==> src/rtl/cache_fill_ctrl_pkg.sv <==
// Shared types and defaults for the cache fill controller.
//   state_t : controller state encoding
//   req_t   : latched CPU request payload
package cache_fill_ctrl_pkg;

    localparam int unsigned DATA_W      = 32;
    localparam int unsigned ADDR_W      = 32;
    localparam int unsigned TIMEOUT_DEF = 255;
    localparam int unsigned CNT_W_DEF   = 16;

    typedef enum logic [2:0] {
        ST_IDLE   = 3'd0,
        ST_LOOKUP = 3'd1,
        ST_MEM_RD = 3'd2,
        ST_MEM_WR = 3'd3,
        ST_FILL   = 3'd4,
        ST_RESP   = 3'd5
    } state_t;

    typedef struct packed {
        logic              we;
        logic [ADDR_W-1:0] addr;
        logic [DATA_W-1:0] wdata;
    } req_t;

    // Data written into the lookup cache after a memory completion.
    function automatic logic [DATA_W-1:0] fill_select(
        input logic              we,
        input logic [DATA_W-1:0] wdata,
        input logic [DATA_W-1:0] rdata
    );
        return we ? wdata : rdata;
    endfunction

endpackage

==> src/rtl/sat_counter.sv <==
// Saturating up-counter used for the hit/miss statistics.
//   CLK   : clock
//   clear : synchronous clear (wins over inc)
//   inc   : increment request, ignored once all-ones
//   count : current value
module sat_counter #(
    parameter int unsigned WIDTH = 16
) (
    input  logic             CLK,
    input  logic             clear,
    input  logic             inc,
    output logic [WIDTH-1:0] count
);

    always_ff @(posedge CLK) begin
        if (clear) begin
            count <= '0;
        end else if (inc && (count != '1)) begin
            count <= count + WIDTH'(1);
        end
    end

endmodule

==> src/rtl/cache_fill_ctrl.sv <==
// Cache fill controller: looks up the external shift-in cache, goes to memory
// on read misses and on all writes (write-through, write-allocate), fills the
// cache and returns a one-cycle response. Memory waits are bounded by TIMEOUT.
//   CPU_*      : request/response port (CPU_READY high only in IDLE)
//   LK_*       : external lookup cache (LK_DOUT/LK_FOUND combinational)
//   MEM_*      : memory request port, MEM_ACK one-cycle completion
//   HIT_CNT/MISS_CNT : saturating statistics
module cache_fill_ctrl
    import cache_fill_ctrl_pkg::*;
#(
    parameter int unsigned TIMEOUT = TIMEOUT_DEF,
    parameter int unsigned CNT_W   = CNT_W_DEF
) (
    input  logic              CLK,
    input  logic              RST,
    input  logic              CPU_VALID,
    input  logic              CPU_WE,
    input  logic [ADDR_W-1:0] CPU_ADDR,
    input  logic [DATA_W-1:0] CPU_WDATA,
    output logic              CPU_READY,
    output logic              CPU_RVALID,
    output logic [DATA_W-1:0] CPU_RDATA,
    output logic              CPU_ERR,
    output logic [ADDR_W-1:0] LK_ADDR,
    output logic [DATA_W-1:0] LK_DIN,
    output logic              LK_WE,
    input  logic [DATA_W-1:0] LK_DOUT,
    input  logic              LK_FOUND,
    output logic              MEM_REQ,
    output logic              MEM_WE,
    output logic [ADDR_W-1:0] MEM_ADDR,
    output logic [DATA_W-1:0] MEM_WDATA,
    input  logic              MEM_ACK,
    input  logic [DATA_W-1:0] MEM_RDATA,
    output logic [CNT_W-1:0]  HIT_CNT,
    output logic [CNT_W-1:0]  MISS_CNT
);

    localparam int unsigned WAIT_W = $clog2(TIMEOUT + 1);

    state_t              state_q;
    req_t                req_q;
    logic [DATA_W-1:0]   data_q;
    logic                err_q;
    logic [WAIT_W-1:0]   wait_q;
    logic                hit_inc_c;
    logic                miss_inc_c;

    // Address and write data are driven straight from the request latch, so
    // they stay stable for the whole memory handshake.
    assign LK_ADDR   = req_q.addr;
    assign MEM_ADDR  = req_q.addr;
    assign MEM_WDATA = req_q.wdata;
    assign LK_DIN    = data_q;

    assign hit_inc_c  = (state_q == ST_LOOKUP) && !req_q.we &&  LK_FOUND;
    assign miss_inc_c = (state_q == ST_LOOKUP) && !req_q.we && !LK_FOUND;

    // Controller FSM; CPU_RVALID lags the RESP state by one edge.
    always_ff @(posedge CLK) begin
        if (RST) begin
            state_q    <= ST_IDLE;
            req_q      <= '0;
            data_q     <= '0;
            err_q      <= 1'b0;
            wait_q     <= '0;
            CPU_READY  <= 1'b1;
            CPU_RVALID <= 1'b0;
            CPU_RDATA  <= '0;
            CPU_ERR    <= 1'b0;
            LK_WE      <= 1'b0;
            MEM_REQ    <= 1'b0;
            MEM_WE     <= 1'b0;
        end else begin
            CPU_RVALID <= 1'b0;
            CPU_ERR    <= 1'b0;
            LK_WE      <= 1'b0;
            case (state_q)
                ST_IDLE: begin
                    if (CPU_VALID) begin
                        req_q     <= '{we: CPU_WE, addr: CPU_ADDR, wdata: CPU_WDATA};
                        err_q     <= 1'b0;
                        CPU_READY <= 1'b0;
                        state_q   <= ST_LOOKUP;
                    end
                end
                ST_LOOKUP: begin
                    if (req_q.we) begin
                        wait_q  <= '0;
                        MEM_REQ <= 1'b1;
                        MEM_WE  <= 1'b1;
                        state_q <= ST_MEM_WR;
                    end else if (LK_FOUND) begin
                        data_q  <= LK_DOUT;
                        state_q <= ST_RESP;
                    end else begin
                        wait_q  <= '0;
                        MEM_REQ <= 1'b1;
                        MEM_WE  <= 1'b0;
                        state_q <= ST_MEM_RD;
                    end
                end
                ST_MEM_RD, ST_MEM_WR: begin
                    // ACK is checked first so it wins over a coincident timeout.
                    if (MEM_ACK) begin
                        data_q  <= fill_select(req_q.we, req_q.wdata, MEM_RDATA);
                        MEM_REQ <= 1'b0;
                        MEM_WE  <= 1'b0;
                        LK_WE   <= 1'b1;
                        state_q <= ST_FILL;
                    end else if (wait_q == WAIT_W'(TIMEOUT - 1)) begin
                        data_q  <= '0;
                        err_q   <= 1'b1;
                        MEM_REQ <= 1'b0;
                        MEM_WE  <= 1'b0;
                        state_q <= ST_RESP;
                    end else begin
                        wait_q <= wait_q + WAIT_W'(1);
                    end
                end
                ST_FILL: begin
                    state_q <= ST_RESP;
                end
                ST_RESP: begin
                    CPU_RVALID <= 1'b1;
                    CPU_RDATA  <= data_q;
                    CPU_ERR    <= err_q;
                    CPU_READY  <= 1'b1;
                    state_q    <= ST_IDLE;
                end
                default: begin
                    MEM_REQ   <= 1'b0;
                    MEM_WE    <= 1'b0;
                    CPU_READY <= 1'b1;
                    state_q   <= ST_IDLE;
                end
            endcase
        end
    end

    sat_counter #(.WIDTH(CNT_W)) u_hit_cnt (
        .CLK   (CLK),
        .clear (RST),
        .inc   (hit_inc_c),
        .count (HIT_CNT)
    );

    sat_counter #(.WIDTH(CNT_W)) u_miss_cnt (
        .CLK   (CLK),
        .clear (RST),
        .inc   (miss_inc_c),
        .count (MISS_CNT)
    );

endmodule

==> config.mk <==
export PLATFORM = ihp-sg13g2
export DESIGN_NAME = cache_fill_ctrl
export DESIGN_NICKNAME = d
export VERILOG_FILES = /design/src/rtl/cache_fill_ctrl_pkg.sv /design/src/rtl/sat_counter.sv /design/src/rtl/cache_fill_ctrl.sv
export SDC_FILE = /design/constraint.sdc
export NUM_CORES = 1
export LEC_CHECK = 0
export BUFFER_PORTS_ARGS = -buffer_cell sg13g2_buf_2
export CORE_MARGIN = 24
export CORE_UTILIZATION = 57
export CTS_CLUSTER_DIAMETER = 150
export DETAILED_ROUTE_END_ITERATION = 8
export PLACE_DENSITY = 0.88
export SLEW_MARGIN = 20
export SYNTH_ARGS = -nofsm -noshare
export SYNTH_HDL_FRONTEND = slang
export SYNTH_HIERARCHICAL = 1
export SYNTH_SLANG_ARGS = --single-unit
==> constraint.sdc <==
create_clock -name CLK -period 2.4 [get_ports CLK]
set_clock_uncertainty 0.05 [all_clocks]
set_input_delay 0.36 -clock CLK [delete_from_list [all_inputs] [get_ports CLK]]
set_output_delay 0.36 -clock CLK [all_outputs]
set_load 0.01 [all_outputs]
==> ihp-sg13g2_excerpts/config.mk <==
# From ihp-sg13g2/config.mk (excerpt)
# The design's config.mk overrides what is set with ?=.
export DONT_USE_CELLS += \
sg13g2_lgcp_1 \
sg13g2_sighold \
sg13g2_slgcp_1 \
sg13g2_dfrbp_2
export IO_PLACER_V ?= Metal2
export IO_PLACER_H ?= Metal3
export CORE_MARGIN ?= 17.5
export PLACE_DENSITY ?= 0.65
export MIN_ROUTING_LAYER    ?= Metal2
export MAX_ROUTING_LAYER    ?= Metal5
==> ihp-sg13g2_excerpts/tech.lef <==
# From ihp-sg13g2/lef/sg13g2_tech.lef (excerpt)
LAYER Metal2
  TYPE ROUTING ;
  DIRECTION VERTICAL ;
  PITCH 0.48 ;
  WIDTH 0.20 ;
END Metal2
LAYER Metal3
  TYPE ROUTING ;
  DIRECTION HORIZONTAL ;
  PITCH 0.42 ;
  WIDTH 0.20 ;
END Metal3
LAYER Metal4
  TYPE ROUTING ;
  DIRECTION VERTICAL ;
  PITCH 0.48 ;
  WIDTH 0.20 ;
END Metal4
LAYER Metal5
  TYPE ROUTING ;
  DIRECTION HORIZONTAL ;
  PITCH 0.42 ;
  WIDTH 0.20 ;
END Metal5
# From ihp-sg13g2/lef/sg13g2_stdcell.lef (excerpt)
SITE CoreSite
  CLASS CORE ;
  SIZE 0.48 BY 3.78 ;
END CoreSite
==> ihp-sg13g2_excerpts/setRC.tcl <==
# From ihp-sg13g2/setRC.tcl (excerpt)
# Resistance in kohm and capacitance in pF, per um of wire. Final timing uses extracted values instead.
set_layer_rc -layer Metal2 -resistance 2.53519E-03 -capacitance 1.69121E-04
set_layer_rc -layer Metal3 -resistance 1.54329E-03 -capacitance 1.82832E-04
set_layer_rc -layer Metal4 -resistance 6.31424E-04 -capacitance 1.66454E-04
set_layer_rc -layer Metal5 -resistance 6.84051E-04 -capacitance 8.57431E-05
set_wire_rc -signal -resistance 2.07259E-03 -capacitance 1.73072E-04
set_wire_rc -clock -resistance 2.48603E-03 -capacitance 1.44812E-04
==> ihp-sg13g2_excerpts/cells.lib <==
/* An excerpt, not the whole library; the values are those that the flow read. It holds, for a
   selection of cell families, the type with the most total area after synthesis (run 1). Some cells
   of the worst setup path after layout (run 1) are included. Delay tables are given for some arcs
   of that path, cut to the rows and columns near its slews and loads. Of an arc's conditions, only
   those that set its delay on the path are kept. Further tables are examples, with their first few
   index points only. Other cells, attributes and tables are omitted. */
/* ihp-sg13g2/lib/sg13g2_stdcell_typ_1p20V_25C.lib */
library (sg13g2_stdcell_typ_1p20V_25C) {
  delay_model : table_lookup;
  capacitive_load_unit (1,pf);
  leakage_power_unit : "1pW";
  time_unit : "1ns";
  voltage_unit : "1V";
  nom_temperature : 25;
  nom_voltage : 1.2;
  operating_conditions (sg13g2_stdcell_typ_1p20V_25C) {
    process : 1;
    temperature : 25;
    voltage : 1.2;
  }
  power_lut_template (POWER_7x7ds1) {
    variable_1 : input_transition_time;
    variable_2 : total_output_net_capacitance;
  }
  lu_table_template (TIMING_DELAY_7x7ds1) {
    variable_1 : input_net_transition;
    variable_2 : total_output_net_capacitance;
  }
  power_lut_template (passive_POWER_7x1ds1) {
    variable_1 : input_transition_time;
  }
  cell (sg13g2_a21o_1) {
    area : 12.7008;
    pin (X) {
      direction : "output";
      function : "((A1*A2)+B1)";
      timing () {
        related_pin : "A2";
        timing_sense : positive_unate;
        timing_type : combinational;
        when : "!B1";
        cell_rise (TIMING_DELAY_7x7ds1) {
          index_1 ("0.0966, 0.174");
          index_2 ("0.0234, 0.039, 0.0648, 0.108");
          values ( \
            "0.188922, 0.232824, 0.304773, 0.424575", \
            "0.214277, 0.258252, 0.330322, 0.450171" \
          );
        }
      }
    }
    pin (A1) {
      direction : "input";
      capacitance : 0.00271758;
    }
    pin (A2) {
      direction : "input";
      capacitance : 0.00280734;
    }
    pin (B1) {
      direction : "input";
      capacitance : 0.00263163;
    }
  }
  cell (sg13g2_a21oi_1) {
    area : 9.072;
    cell_leakage_power : 114.477;
    pin (Y) {
      direction : "output";
      function : "!((A1*A2)+B1)";
    }
    pin (A1) {
      direction : "input";
      capacitance : 0.00301392;
    }
    pin (A2) {
      direction : "input";
      capacitance : 0.00304949;
    }
    pin (B1) {
      direction : "input";
      capacitance : 0.00287829;
    }
  }
  cell (sg13g2_buf_1) {
    area : 7.2576;
    pin (X) {
      direction : "output";
      function : "A";
      timing () {
        related_pin : "A";
        timing_sense : positive_unate;
        timing_type : combinational;
        cell_rise (TIMING_DELAY_7x7ds1) {
          index_1 ("0.0966, 0.174, 0.3294, 0.6408");
          index_2 ("0.001, 0.0234, 0.039, 0.0648");
          values ( \
            "0.0829743, 0.149228, 0.192875, 0.26469", \
            "0.103788, 0.170779, 0.214343, 0.286279", \
            "0.132908, 0.202704, 0.246186, 0.317797", \
            "0.172056, 0.249008, 0.292117, 0.363637" \
          );
        }
      }
    }
    pin (A) {
      direction : "input";
      capacitance : 0.00226339;
    }
  }
  cell (sg13g2_dfrbpq_1) {
    area : 48.9888;
    cell_leakage_power : 510.516;
    pin (Q) {
      direction : "output";
      function : "IQ";
      timing () {
        related_pin : "CLK";
        timing_sense : non_unate;
        timing_type : rising_edge;
        cell_rise (TIMING_DELAY_7x7ds1) {
          index_1 ("0.0186, 0.0966");
          index_2 ("0.0234, 0.039, 0.0648");
          values ( \
            "0.221556, 0.264872, 0.336742", \
            "0.259702, 0.303134, 0.374646" \
          );
        }
      }
    }
    pin (CLK) {
      direction : "input";
      capacitance : 0.00276968;
      internal_power () {
        rise_power (passive_POWER_7x1ds1) {
          index_1 ("0.0186, 0.0966, 0.174");
          values ( \
            "0.0110468, 0.0106605, 0.0106869" \
          );
        }
      }
    }
    pin (D) {
      direction : "input";
      capacitance : 0.00141962;
    }
    pin (RESET_B) {
      direction : "input";
      capacitance : 0.00508666;
    }
    ff (IQ,IQN) {
      clear : "RESET_B'";
      clocked_on : "CLK";
      next_state : "D";
    }
  }
  cell (sg13g2_mux2_1) {
    area : 18.144;
    pin (X) {
      direction : "output";
      function : "(!S*A0)+(S*A1)";
      timing () {
        related_pin : "S";
        timing_sense : negative_unate;
        timing_type : combinational;
        when : "(A0 * !A1)";
        cell_fall (TIMING_DELAY_7x7ds1) {
          index_1 ("0.174, 0.3294");
          index_2 ("0.001, 0.0234, 0.039");
          values ( \
            "0.193266, 0.259153, 0.295551", \
            "0.223782, 0.289763, 0.326061" \
          );
        }
      }
    }
    pin (A0) {
      direction : "input";
      capacitance : 0.00278055;
    }
    pin (A1) {
      direction : "input";
      capacitance : 0.00288461;
    }
    pin (S) {
      direction : "input";
      capacitance : 0.00505031;
    }
  }
  cell (sg13g2_nand2_1) {
    area : 7.2576;
    cell_leakage_power : 81.2456;
    pin (Y) {
      direction : "output";
      function : "!(A*B)";
      internal_power () {
        related_pin : "B";
        rise_power (POWER_7x7ds1) {
          index_1 ("0.0186, 0.0966, 0.174");
          index_2 ("0.001, 0.0234, 0.039");
          values ( \
            "0.00191815, 0.00206323, 0.00203896", \
            "0.00176814, 0.00192937, 0.00193448", \
            "0.00188254, 0.00186873, 0.00190522" \
          );
        }
      }
    }
    pin (A) {
      direction : "input";
      capacitance : 0.00288593;
    }
    pin (B) {
      direction : "input";
      capacitance : 0.00297812;
    }
  }
  cell (sg13g2_nor2b_1) {
    area : 9.072;
    pin (Y) {
      direction : "output";
      function : "!(A+!B_N)";
      timing () {
        related_pin : "B_N";
        timing_sense : positive_unate;
        timing_type : combinational;
        cell_rise (TIMING_DELAY_7x7ds1) {
          index_1 ("0.0966, 0.174");
          index_2 ("0.001, 0.0234, 0.039");
          values ( \
            "0.105429, 0.236985, 0.327056", \
            "0.126989, 0.258726, 0.348764" \
          );
        }
      }
    }
    pin (A) {
      direction : "input";
      capacitance : 0.00292348;
    }
    pin (B_N) {
      direction : "input";
      capacitance : 0.00226593;
    }
  }
}
-- Yosys cells after proc, flatten, opt, wreduce, memory -nomap -nowiden
Cells that the tools add are included.
W data, S select, Z words.
- register bits: 179
- bits in latches: 0
- bits in writable memories: 0
- bits in read-only memories: 0
- output and inout port bits: 198
- word-level logic and storage cells: 93
- memories: 0
- $add $sub $neg: 3
- $mul: 0
- divide/modulo/power cells: 0
- order comparisons: 0
- equal/unequal tests: 16
- shift operators: 0
- multiplexer cells: 32
- bitwise logic cells: 4
- reductions and logical operators: 22
- operator list (cell ; count):
    $mux W32 ; 5
    $pmux W32 S2 ; 1
    $add A16 B1 Y16 const B ; 2
    $mux W8 ; 4
    $ne A16 B16 Y1 const B ; 2
    $pmux W8 S2 ; 1
    $mux W3 ; 5
    $ne A2 B2 Y1 const B ; 6
    $pmux W3 S4 ; 1
    $reduce_and A4 Y1 ; 3
    $mux W1 ; 11
    $add A8 B1 Y8 const B ; 1
    $eq A8 B8 Y1 const B ; 1
    $eq A3 B2 Y1 const B ; 2
    $eq A3 B3 Y1 const B ; 2
    $ne A3 B3 Y1 const B ; 2
    $pmux W1 S3 ; 2
    $reduce_and A2 Y1 ; 3
    $reduce_or A2 Y1 ; 3
    $logic_and A1 B1 Y1 ; 5
    $not A1 Y1 ; 4
    $pmux W1 S2 ; 2
    $reduce_bool A2 Y1 ; 2
    $reduce_or A4 Y1 ; 1
    5 further kinds ; 6

-- Longest topological paths before layout
Gate-level depths: netlist (run 1).
- depth in word-level cells: 4
- depth in mapped cells: 8
- mapped depth without buffers: 6

-- By module
Netlist (run 1), hierarchy kept.
- modules (own cells, without submodules) (module ; instances ; cells an instance ; area an instance (um^2)):
    cache_fill_ctrl ; 1 ; 899 ; 14197.7
    sat_counter ; 2 ; 96 ; 1571.3

-- Worst setup path before layout (run 1)
Ideal clock, no wire load.
- kind: reg2reg
- start: reg req_q[64] (netlist bit)
- end: reg u_miss_cnt.count[11]
- arrival time: 1328 ps
- required time: 2228 ps
- setup slack: 900 ps
- stages on the path, launching flop included: 8
- path buffers: 2
- clock period less this slack: 1500 ps
- cells stage by stage: dfrbpq_1 > buf_2 > buf_2 > nor4_1 > nand2_1 > nor3_2 > and2_1 > mux2_1
- cells in the longest elaborated chain, start to end: 4
- ends and longest elaborated chain (item ; line ; RTL):
    start, declared ; cache_fill_ctrl.sv:42 ; req_t req_q;
    start signal, assigned ; cache_fill_ctrl.sv:81 ; req_q <= '{we: CPU_WE, addr: CPU_ADDR, wdata: CPU_WDATA};
    $logic_not A1 Y1 ; cache_fill_ctrl.sv:57 ; assign miss_inc_c = (state_q == ST_LOOKUP) && !req_q.we && !LK_FOUND;
    $logic_and A1 B1 Y1 (2 in a row) ; cache_fill_ctrl.sv:57 ;
    net miss_inc_c ; cache_fill_ctrl.sv:47 ; logic miss_inc_c;
    $logic_and A1 B1 Y1 ; sat_counter.sv:18 ; end else if (inc && (count != '1)) begin
    end signal, assigned ; sat_counter.sv:19 ; count <= count + WIDTH'(1);
    end, declared ; sat_counter.sv:12 ; output logic [WIDTH-1:0] count
The timed path passes the listed nets, and every way through them passes these cells.
A chain may end at the register's enable or synchronous reset.

-- Worst setup path in the final report (run 1)
- start: reg state_q[1]
- end: reg data_q[3] (netlist: LK_DIN[3])
- cells in the longest elaborated chain, start to end: 4
- elaborated cells on any way between the ends: 10
- classes of those cells: 6 x eq/ne; 1 x mux; 3 x reduce/logical
- ends and longest elaborated chain (item ; line ; RTL):
    start, declared ; cache_fill_ctrl.sv:41 ; state_t state_q;
    start signal, assigned ; cache_fill_ctrl.sv:62 ; state_q <= ST_IDLE;
    start signal, assigned ; cache_fill_ctrl.sv:84 ; state_q <= ST_LOOKUP;
    start signal, assigned ; cache_fill_ctrl.sv:92 ; state_q <= ST_MEM_WR;
    $eq A3 B2 Y1 ; cache_fill_ctrl.sv:78 ; case (state_q)
    $reduce_or A2 Y1 ; cache_fill_ctrl.sv:78 ;
    $ne A3 B3 Y1 (no line) or $reduce_bool A2 Y1 (tied branches) ; -- ;
    $reduce_and A4 Y1 (no line) ; -- ;
    end signal, assigned ; cache_fill_ctrl.sv:106 ; data_q <= fill_select(req_q.we, req_q.wdata, MEM_RDATA);
    end, declared ; cache_fill_ctrl.sv:43 ; logic [DATA_W-1:0] data_q;
Parallel ways exist; a longest one is shown, timed or not.

-- The excerpt's cells in the synthesized netlist (run 1)
- instances and area (library cell ; count ; total area (um^2)):
    dfrbpq_1 ; 179 ; 8769.0
    nand2_1 ; 244 ; 1770.9
    a21oi_1 ; 162 ; 1469.7
    mux2_1 ; 74 ; 1342.7
    buf_1 ; 132 ; 958.0
    nor2b_1 ; 44 ; 399.2
    a21o_1 ; 8 ; 101.6
    other types (27) ; 248 ; 2529.3
    all cells ; 1091 ; 17340.2

-- Cell delays on the worst setup path of the routed design (run 1)
Extracted parasitics: loads include the wires, and delays are computed at the effective capacitance, not at the whole load.
- kind: reg2reg
- clock arrival at the launching flip-flop: 0.3691 ns
- arc by arc (library cell ; arc ; edges ; wire delay to the input (ns) ; input slew (ns) ; fanout ; load (pF) ; cell delay (ns)):
    dfrbpq_1 ; CLK to Q ; rise to rise ; 0.0000 ; 0.0274 ; 7 ; 0.0274 ; 0.2367
    buf_1 ; A to X ; rise to rise ; 0.0003 ; 0.1167 ; 8 ; 0.0334 ; 0.1827
    nor2b_1 ; B_N to Y ; rise to rise ; 0.0003 ; 0.1420 ; 3 ; 0.0184 ; 0.2204
    a21o_1 ; A2 to X ; rise to rise ; 0.0001 ; 0.1680 ; 8 ; 0.0497 ; 0.2852
    buf_1 ; A to X ; rise to rise ; 0.0006 ; 0.2087 ; 4 ; 0.0218 ; 0.1729
    buf_1 ; A to X ; rise to rise ; 0.0002 ; 0.0979 ; 7 ; 0.0492 ; 0.2212
    mux2_1 ; S to X ; rise to fall ; 0.0009 ; 0.2052 ; 1 ; 0.0047 ; 0.2103
- arrival time: 1.9009 ns
- required time: 2.6032 ns
- setup slack: 0.7023 ns

==> results of run 1 <==
==> worst reg2reg max path: stages, from the launching register on <==
cell	delay (ns)
dfrbpq_1	0.24
buf_1	0.18
nor2b_1	0.22
a21o_1	0.29
buf_1	0.17
buf_1	0.22
mux2_1	0.21
==> sequential cells by signal (all words and copies together), names as in the netlist <==
name              count
LK_WE                 1
MEM_WE                1
LK_ADDR              32
u_miss_cnt/count     16
wait_q                8
CPU_RDATA            32
req_q                 1
MEM_REQ               1
CPU_RVALID            1
err_q                 1
MEM_WDATA            32
LK_DIN               32
state_q               3
CPU_READY             1
u_hit_cnt/count      16
CPU_ERR               1
==> synthesized netlist by cell type, types with 3 or more instances <==
master    instances
tiehi             3
and4_1            8
nor3_1           17
nor3_2            4
nand2_1         244
nor4_1            7
dfrbpq_1        179
o21ai_1          29
mux2_1           74
nand3_1          16
nor2_1           22
buf_2            23
a21o_1            8
and3_1            6
buf_4             4
nand3b_1          7
nand2b_1         38
a21oi_1         162
buf_1           132
nor2b_1          44
and2_1           12
inv_1            19
nand4_1          13
nand2_2           3
buf_16            3
==> worst paths after layout <==
kind / from / end / slack [ns] / depth (start not counted)
worst max-delay path: state_q[1] / LK_DIN[3] / 0.70 / 6
worst min-delay path: CPU_WDATA[1] / MEM_WDATA[1] / 0.11 / 3
worst max register to register: state_q[1] / LK_DIN[3] / 0.70 / 6
worst min register to register: CPU_RDATA[0] / CPU_RDATA[0] / 0.25 / 2
==> per-layer routing <==
layer   track usage, %  up-vias  share of wire [%]
Metal5               0        -              0.080
Metal1               -     4506                  -
Metal4           0.224        6                4.8
Metal3            18.5      353                 43
Metal2            30.3     4081                 52
==> cell type report <==
type / count / area [um^2]
Sequential cell: 179 / 8770
Clock inverter: 13 / 70.8
Fill cell: 1298 / 7130
Timing Repair Buffer: 424 / 3720
Tie cell: 179 / 1300
Multi-Input combinational cell: 726 / 7040
Clock buffer: 49 / 1500
Inverter: 19 / 103
==> layout by cell type (no fill, tap or decap), types with 7 or more instances in the layout <==
cell	Yosys	layout
nand3_1	16	16
nor2b_1	44	44
a21o_1	8	8
o21ai_1	29	29
mux2_1	74	74
nand3b_1	7	7
a21oi_1	162	162
inv_1	19	32
buf_2	23	333
nor2_1	22	22
tiehi	3	179
and2_1	12	12
and4_1	8	8
dfrbpq_1	179	179
nand2_1	244	244
buf_16	3	16
nor4_1	7	7
buf_1	132	87
nor3_1	17	17
nand4_1	13	13
buf_8	2	34
nand2b_1	38	38
==> through the flow <==
| step | cell area (um^2) | power (mW) |
|---|---|---|
| detailed placement | 20900 | 5.26 |
| floorplan | 18600 | 4.95 |
| global route | 22500 | 8.45 |
| CTS | 22500 | 8.22 |
| finish | 22500 | 8.21 |
| global placement | 20900 | 5.23 |
==> kinds of logic (layout without fill, tap and decap cells) <==
family	after synthesis	in the layout	share of synthesized area (%)
and+or+nand+nor	450	450	22.0
AOI/OAI and AO/OA	202	202	10.8
buffers and inverters	183	505	8.72
DFF	179	179	50.6
muxes	74	74	7.74
other	3	179	0.126
==> power groups by stage <==
stage	combinational [mW]	sequential [mW]	clock, mW
3_3_place_gp	0.838	4.40	0
3_5_place_dp	0.858	4.40	0
2_1_floorplan	0.585	4.37	0
4_1_cts	0.864	4.37	2.98
5_1_grt	0.948	4.38	3.12
6_report	0.871	4.37	2.97
==> flow_metrics.tcl, run 1 <==
set metrics [dict create \
    status "complete, but fails checks" \
    violations "max-fanout violations" \
    worstSetupEndpointType "flip-flop" \
    drt-metal2-wl_mm 23.4 \
    drv_slew 0 \
    wl_mm 45.2 \
    synthDistinctLibCells 34 \
    hold_buffers 0 \
    cts_root_buf "buf_8" \
    synth.avg_cell_area_um2 15.9 \
    fp.dieArea_mm2 0.0495 \
    grt_pass1_wl_mm 66.0 \
    detail-route-antenna-nets 0 \
    vias 8946 \
    grt_pass1_vias 8914 \
    final.setup.tns_ns 0 \
    grt-ovfl-total 0 \
    die_y_um 222 \
    die_w_um 222 \
    hold_class "in2reg" \
    track_usage_pct 11.9 \
    metal4_length_mm 2.17 \
    cts_tree "done" \
    grt_start_max_net_pins 17 \
    cp_top_family "buffers and inverters" \
    cts_max_path_buffers 3 \
    critPathKind "reg2reg" \
    cp_slowest_cell "a21o_1" \
    min_period_over_period_pct 70.7 \
    switching_share_pct 18.9 \
    crit_fanout 8 \
    synth_area_leaders "dfrbpq_1 51%, nand2_1 10%, a21oi_1 8.5%, mux2_1 7.7%, buf_1 5.5%" \
    area_growth_pct 29.8 \
    nNetsFinal 1712 \
    drive_above_1_share_pct 25.2 \
    drv_cap 0 \
    grt_setup_unrepaired "false" \
    finalHoldViolCount 0 \
    htree_levels 5 \
    cts.sinks 179 \
    ir_worst_vdd_mv 8.12 \
    crit_path_start_kind "flip-flop" \
    synthFlopType "dfrbpq_1" \
    dp.cells 1527 \
    pwr-share-seq_pct 53.2 \
    drc 0 \
    syn_area_mm2 0.0173 \
    n_tap_cell 0 \
    rows 45 \
    switching_power_mw 1.55 \
    gp_congestion 0.601 \
    hold_slack_ns 0.107 \
    cts.repair.resized 0 \
    max_freq_mhz 589 \
    antenna_found_initial 0 \
    intPower_mw 6.66 \
    cp.required_ns 2.60 \
    combPwrFrac_pct 10.6 \
    drt-pass1-iter-count 5 \
    antenna_cells 0 \
    worst_slack_ns 0.702 \
    syn_inst 1091 \
    ys_seq_area_share_pct 50.6 \
    layout_min_cycle_time_ns 1.70 \
    powerDensity_mw_per_mm2 365 \
    start_util_pct 58.5 \
    core_mm2 0.0296 \
    p_clk_share_pct 36.2 \
    drv_fanout 1 \
    slew_headroom_pct 86.5 \
    clk_latency_ns 0.37 \
    yosys.area.top_type "dfrbpq_1" \
    worstPathArrival_ns 1.90 \
    wire_per_inst_um 28.4 \
    post-cts-setup-buffers 0 \
    timing.critical_path.cells "buf_1 > nor2b_1 > a21o_1 > buf_1 > buf_1 > mux2_1" \
    worst-path-buf-inv 3 \
    worst_slew_pin_slew_ns 0.338 \
    stdcell_count 1589 \
    viasPerCell 5.63 \
    drt_iter0_drc 603 \
    metal3WireLength_mm 19.5 \
    cts_buffers 49 \
    p_leak_nw 596 \
    clkSlewWorstSetupHoldPaths_ns 0.03 \
    critPathMaxStageDelay_ns 0.29 \
    ys_seq_elements 179 \
    crit_top_cell "buf_1" \
    synth_top_cell_area_share_pct 50.6 \
    pin_count 332 \
    yosys_warnings 5 \
    post-route-util_pct 75.9 \
    dpl_worst_slack_ns 0.636 \
    dpl.hpwl_mm 36.7 \
    setup_viol 0 \
    portBuffers 331 \
]
Note: power is estimated with default switching activity, not from simulation.
==> run 2, diff against run 1 <==
- CORE_UTILIZATION: 57 -> 48
- PLACE_DENSITY: 0.88 -> 0.79
- clock period: 2.4 -> 1.4 ns (I/O delays scaled with it)
==> run 2 against run 1 <==
Net effect: the run still ends with max-fanout violations unresolved; total power is 75% higher; routed wire length grew 7.8%; sequential power is 71% higher; flip-flop and latch count is the same; via count increased by 3.0%; critical endpoint is now u_hit_cnt/count[14]; largest power group unchanged.
==> flow_metrics.tcl, run 2 (synthesis results as in run 1) <==
set metrics [dict create \
    status "complete, but fails checks" \
    violations "max-fanout violations" \
    layout_commonest_cell "buf_2" \
    cts_buffers 49 \
    nNetsFinal 1816 \
    layout_min_cycle_time_ns 1.36 \
    r2r_start "state_q[2]" \
    cts_root_buf "buf_8" \
    p_leak_nw 866 \
    drv_slew 0 \
    n_tap_cell 0 \
    fp.dieArea_mm2 0.0567 \
    cts.sinks 179 \
    mostFrequentLayoutCells "347 x buf_2, 243 x nand2_1, 179 x tiehi" \
    min_to "LK_DIN[1]" \
    switching_power_mw 2.77 \
    ir_worst_vdd_mv 14.7 \
    setup_viol 0 \
    vias 9213 \
    rows 49 \
    drc 0 \
    post-route-util_pct 68.8 \
    portBuffers 331 \
    start_util_pct 49.4 \
    worst_slack_ns 0.0374 \
    dpl.hpwl_mm 38.2 \
    timing.rr.end "u_hit_cnt/count[14]" \
    highest_layer "Metal5" \
    cts_max_path_buffers 3 \
    drv_cap 0 \
    drive_above_1_share_pct 26.0 \
    antenna_found_initial 0 \
    pin_count 332 \
    p_clk_share_pct 35.6 \
    worstSetupEndpointType "flip-flop" \
    grt_pass1_wl_mm 71.8 \
    intPower_mw 11.6 \
    max_freq_mhz 734 \
    finalHoldViolCount 0 \
    drv_fanout 1 \
    drt-metal2-wl_mm 26.8 \
    htree_levels 5 \
    die_w_um 238 \
    metal3WireLength_mm 19.9 \
    cts_tree "done" \
    switching_share_pct 19.2 \
    viasPerCell 5.44 \
    core_mm2 0.0351 \
    metal4_length_mm 1.93 \
    antenna_cells 0 \
    min_period_over_period_pct 97.3 \
    cp.required_ns 1.61 \
    gp_congestion 0.575 \
    ff2ff_setup_slack_ns 0.04 \
    die_y_um 238 \
    grt_start_max_net_pins 17 \
    hold_class "in2reg" \
    finalPower_mw 14.4 \
    clk_latency_ns 0.37 \
    drt-pass1-iter-count 5 \
    drt_iter0_drc 699 \
    combPwrFrac_pct 12.4 \
    pwr-share-seq_pct 52.0 \
    r2r_cells 8 \
    slew_headroom_pct 89.0 \
    worst_slew_pin_slew_ns 0.277 \
    grt_pass1_vias 9369 \
    detail-route-antenna-nets 0 \
    crit_fanout 5 \
    min_path_cells 4 \
    grt-ovfl-total 0 \
    area_growth_pct 39.3 \
    critPathKind "reg2reg" \
    wl_mm 48.7 \
    worstPathArrival_ns 1.57 \
    crit_path_start_kind "flip-flop" \
    clkSlewWorstSetupHoldPaths_ns 0.03 \
    hold_start "LK_DOUT[1]" \
    powerDensity_mw_per_mm2 596 \
    track_usage_pct 11.1 \
    wire_per_inst_um 28.8 \
    dpl_worst_slack_ns -0.0245 \
]
-- run 2: worst max path at each step --
stage                           from                    to  slack, ns  cells past startpoint
after floorplan           state_q[2]   u_hit_cnt/count[11]     -0.001                      7
after global placement      LK_FOUND    u_hit_cnt/count[7]       0.03                      9
after detailed placement    LK_FOUND   u_hit_cnt/count[14]      -0.02                      8
after CTS                 state_q[0]   u_miss_cnt/count[9]     -0.007                      6
after global routing      state_q[2]  u_miss_cnt/count[14]      -0.04                      8
final                     state_q[2]   u_hit_cnt/count[14]       0.04                      8
-- run 2: area by class of cell --
type                            instances  area, um^2
Timing Repair Buffer                  528        5320
Fill cell                            1652       11000
Clock buffer                           49        1500
Clock inverter                         13        70.8
Tie cell                              179        1300
Inverter                               19         103
Multi-Input combinational cell        726        7090
Sequential cell                       179        8770
-- run 2: repair_timing --
item | CTS | global route
hold buffers | 66 | 0
pin swaps | 2 | 4
hold endpoints to repair | 66 | 0
gates resized for setup | 0 | 10
setup buffers | 1 | 3
setup endpoints to repair | 2 | 66
-- run 2: critical path, stage by stage (launching register included) --
cell and delay (ns):
dfrbpq_1 0.18, nand2b_2 0.13, nor3_2 0.13, buf_8 0.11, nand4_1 0.14, nor4_2 0.17
buf_2 0.14, nand2_2 0.06, mux2_1 0.14
-- run 2: layer usage --
layer	global-route usage, %	vias to the layer above
Metal3	16.1	292
Metal2	29.4	4210
Metal4	0.302	2
Metal5	0	-
Metal1	-	4709
-- run 2: power groups by stage --
stage	registers [mW]	logic, mW	clock network [mW]
floorplan	7.49	1.00	0
global placement	7.53	1.60	0
detailed placement	7.54	1.63	0
CTS	7.48	1.76	5.16
global route	7.51	1.94	5.42
finish	7.48	1.79	5.12
-- run 2: metrics by stage --
| stage | hold WS [ns] | TNS, ns | instance area [um^2] | instances |
|---|---|---|---|---|
| 3_5_place_dp | 0.217 | -0.0315 | 21400 | 1561 |
| 6_report | 0.0632 | 0 | 24200 | 1693 |
| 5_1_grt | 0.0321 | -0.133 | 24200 | 1693 |
| 4_1_cts | 0.0387 | -0.00797 | 24100 | 1690 |
| 3_3_place_gp | 0.216 | 0 | 21400 | 1561 |
| 2_1_floorplan | 0.205 | -0.00108 | 18600 | 1267 |
==> run 3, diff against run 2 <==
- CORE_UTILIZATION: 48 -> 58
- CTS_BUF_LIST: default -> sg13g2_buf_8
- PLACE_DENSITY: 0.79 -> 0.9
- clock period: 1.4 -> 1.7 ns (I/O delays scaled with it)
==> run 3 against run 2 <==
Net effect: the flow still finishes with violations (max-fanout violations); critical path depth fell by 1; global-route usage rose by 1.0 points; final area fell by 7.5%; highest routed layer is now Metal4; non-clock buffer count fell by 82; flip-flop and latch count did not move; critical endpoint is now u_miss_cnt/count[14].
==> flow_metrics.tcl, run 3 (synthesis results as in run 1) <==
set metrics [dict create \
    status "complete, but fails checks" \
    violations "max-fanout violations" \
    post-route-util_pct 76.0 \
    wl_mm 45.5 \
    gp_congestion 0.613 \
    dpl.hpwl_mm 37.2 \
    cts_root_buf "buf_8" \
    drive_above_1_share_pct 25.5 \
    grt_pass1_vias 8916 \
    hold_class "in2reg" \
    max_freq_mhz 638 \
    cts_max_path_buffers 3 \
    drv_slew 0 \
    critPathMaxStageDelay_ns 0.25 \
    critPathKind "reg2reg" \
    layout_commonest_cell "buf_2" \
    vias 9014 \
    cp_slowest_cell "dfrbpq_1" \
    rows 45 \
    worstPathArrival_ns 1.70 \
    detail-route-antenna-nets 0 \
    start_util_pct 59.0 \
    drc 0 \
    core_mm2 0.0294 \
    grt_setup_unrepaired "false" \
    worstSetupEndpointType "flip-flop" \
    metal3WireLength_mm 19.4 \
    track_usage_pct 12.1 \
    post-cts-setup-buffers 0 \
    clk_latency_ns 0.31 \
    mostFrequentLayoutCells "344 x buf_2, 244 x nand2_1, 179 x dfrbpq_1, 179 x tiehi, 162 x a21oi_1" \
    worst_slack_ns 0.132 \
    drt-pass1-iter-count 5 \
    grt_start_max_net_pins 17 \
    worst_slew_pin_slew_ns 0.343 \
    hold_buffers 0 \
    ir_worst_vdd_mv 6.34 \
    dpl_worst_slack_ns 0.0406 \
    timing.critical_path.cells "nand2b_1 > nor4_1 > buf_1 > nand4_1 > nor4_2 > nand2_2 > mux2_1" \
    cts.repair.resized 0 \
    cts_tree "done" \
    n_tap_cell 0 \
    drv_cap 0 \
    die_w_um 221 \
    slew_headroom_pct 86.3 \
    final.setup.tns_ns 0 \
    cp.required_ns 1.83 \
    metal4_length_mm 2.51 \
    crit_path_start_kind "flip-flop" \
    p_leak_nw 593 \
    antenna_cells 0 \
    nNetsFinal 1734 \
    drt-metal2-wl_mm 23.7 \
    viasPerCell 5.60 \
    fill_cells 1249 \
    grt_pass1_wl_mm 66.2 \
    die_y_um 221 \
    cts.sinks 179 \
    drt_iter0_drc 572 \
    drv_fanout 1 \
    grt-ovfl-total 0 \
    area_growth_pct 28.9 \
    portBuffers 331 \
    finalHoldViolCount 0 \
    crit_fanout 8 \
    setup_viol 0 \
    powerDensity_mw_per_mm2 484 \
    antenna_found_initial 0 \
    hold_slack_ns 0.0709 \
    wire_per_inst_um 28.3 \
    htree_levels 5 \
    clkSlewWorstSetupHoldPaths_ns 0.03 \
    layout_min_cycle_time_ns 1.57 \
    fp.dieArea_mm2 0.0488 \
    pin_count 332 \
    cts_buffers 49 \
    min_period_over_period_pct 92.2 \
]
[run 3: worst paths after layout]
| kind | endpoint | cells past startpoint | slack (ns) | from |
|---|---|---|---|---|
| setup / recovery | u_miss_cnt/count[14] | 7 | 0.13 | state_q[0] |
| hold / removal | LK_ADDR[20] | 3 | 0.07 | CPU_ADDR[20] |
| setup reg to reg | u_miss_cnt/count[14] | 7 | 0.13 | state_q[0] |
| hold reg to reg | CPU_ERR | 1 | 0.23 | err_q |
[run 3: layout make-up]
type / instances / area, um^2 / area share [%]
flip-flops and latches: 179 / 8770 / 39.2
multi-input cells: 726 / 7050 / 31.5
repair buffers: 446 / 3910 / 17.5
tie cells: 179 / 1300 / 5.81
clock buffers: 49 / 1160 / 5.17
inverters: 19 / 103 / 0.463
clock inverters: 13 / 70.8 / 0.317
[run 3: worst max-delay path: cells and delay by family, from the launching register on]
| family | cells | cell delay, ns |
|---|---|---|
| DFF | 1 | 0.25 |
| buffers and inverters | 1 | 0.17 |
| muxes | 1 | 0.15 |
| and+or+nand+nor | 5 | 0.82 |
[run 3: power breakdown]
part | total (mW) | switching (mW) | internal, mW
logic | 1.27 | 0.691 | 0.583
registers | 6.16 | 0.137 | 6.02
clock network | 3.39 | 1.25 | 2.13
[run 3: layer usage]
metal | global-route usage (%) | vias up | part of all wire, %
Metal1 | - | 4548 | -
Metal3 | 18.3 | 331 | 43
Metal4 | 0.635 | 0 | 5.5
Metal2 | 30.9 | 4135 | 52
Metal5 | 0 | - | 0
[run 3: stage by stage]
step / power [mW] / instance area, um^2 / cells
after floorplan: 6.99 / 18600 / 1267
after global placement: 7.42 / 21100 / 1547
after detailed placement: 7.46 / 21100 / 1549
after CTS: 10.8 / 22300 / 1611
after global routing: 11.2 / 22400 / 1611
final: 10.8 / 22400 / 1611
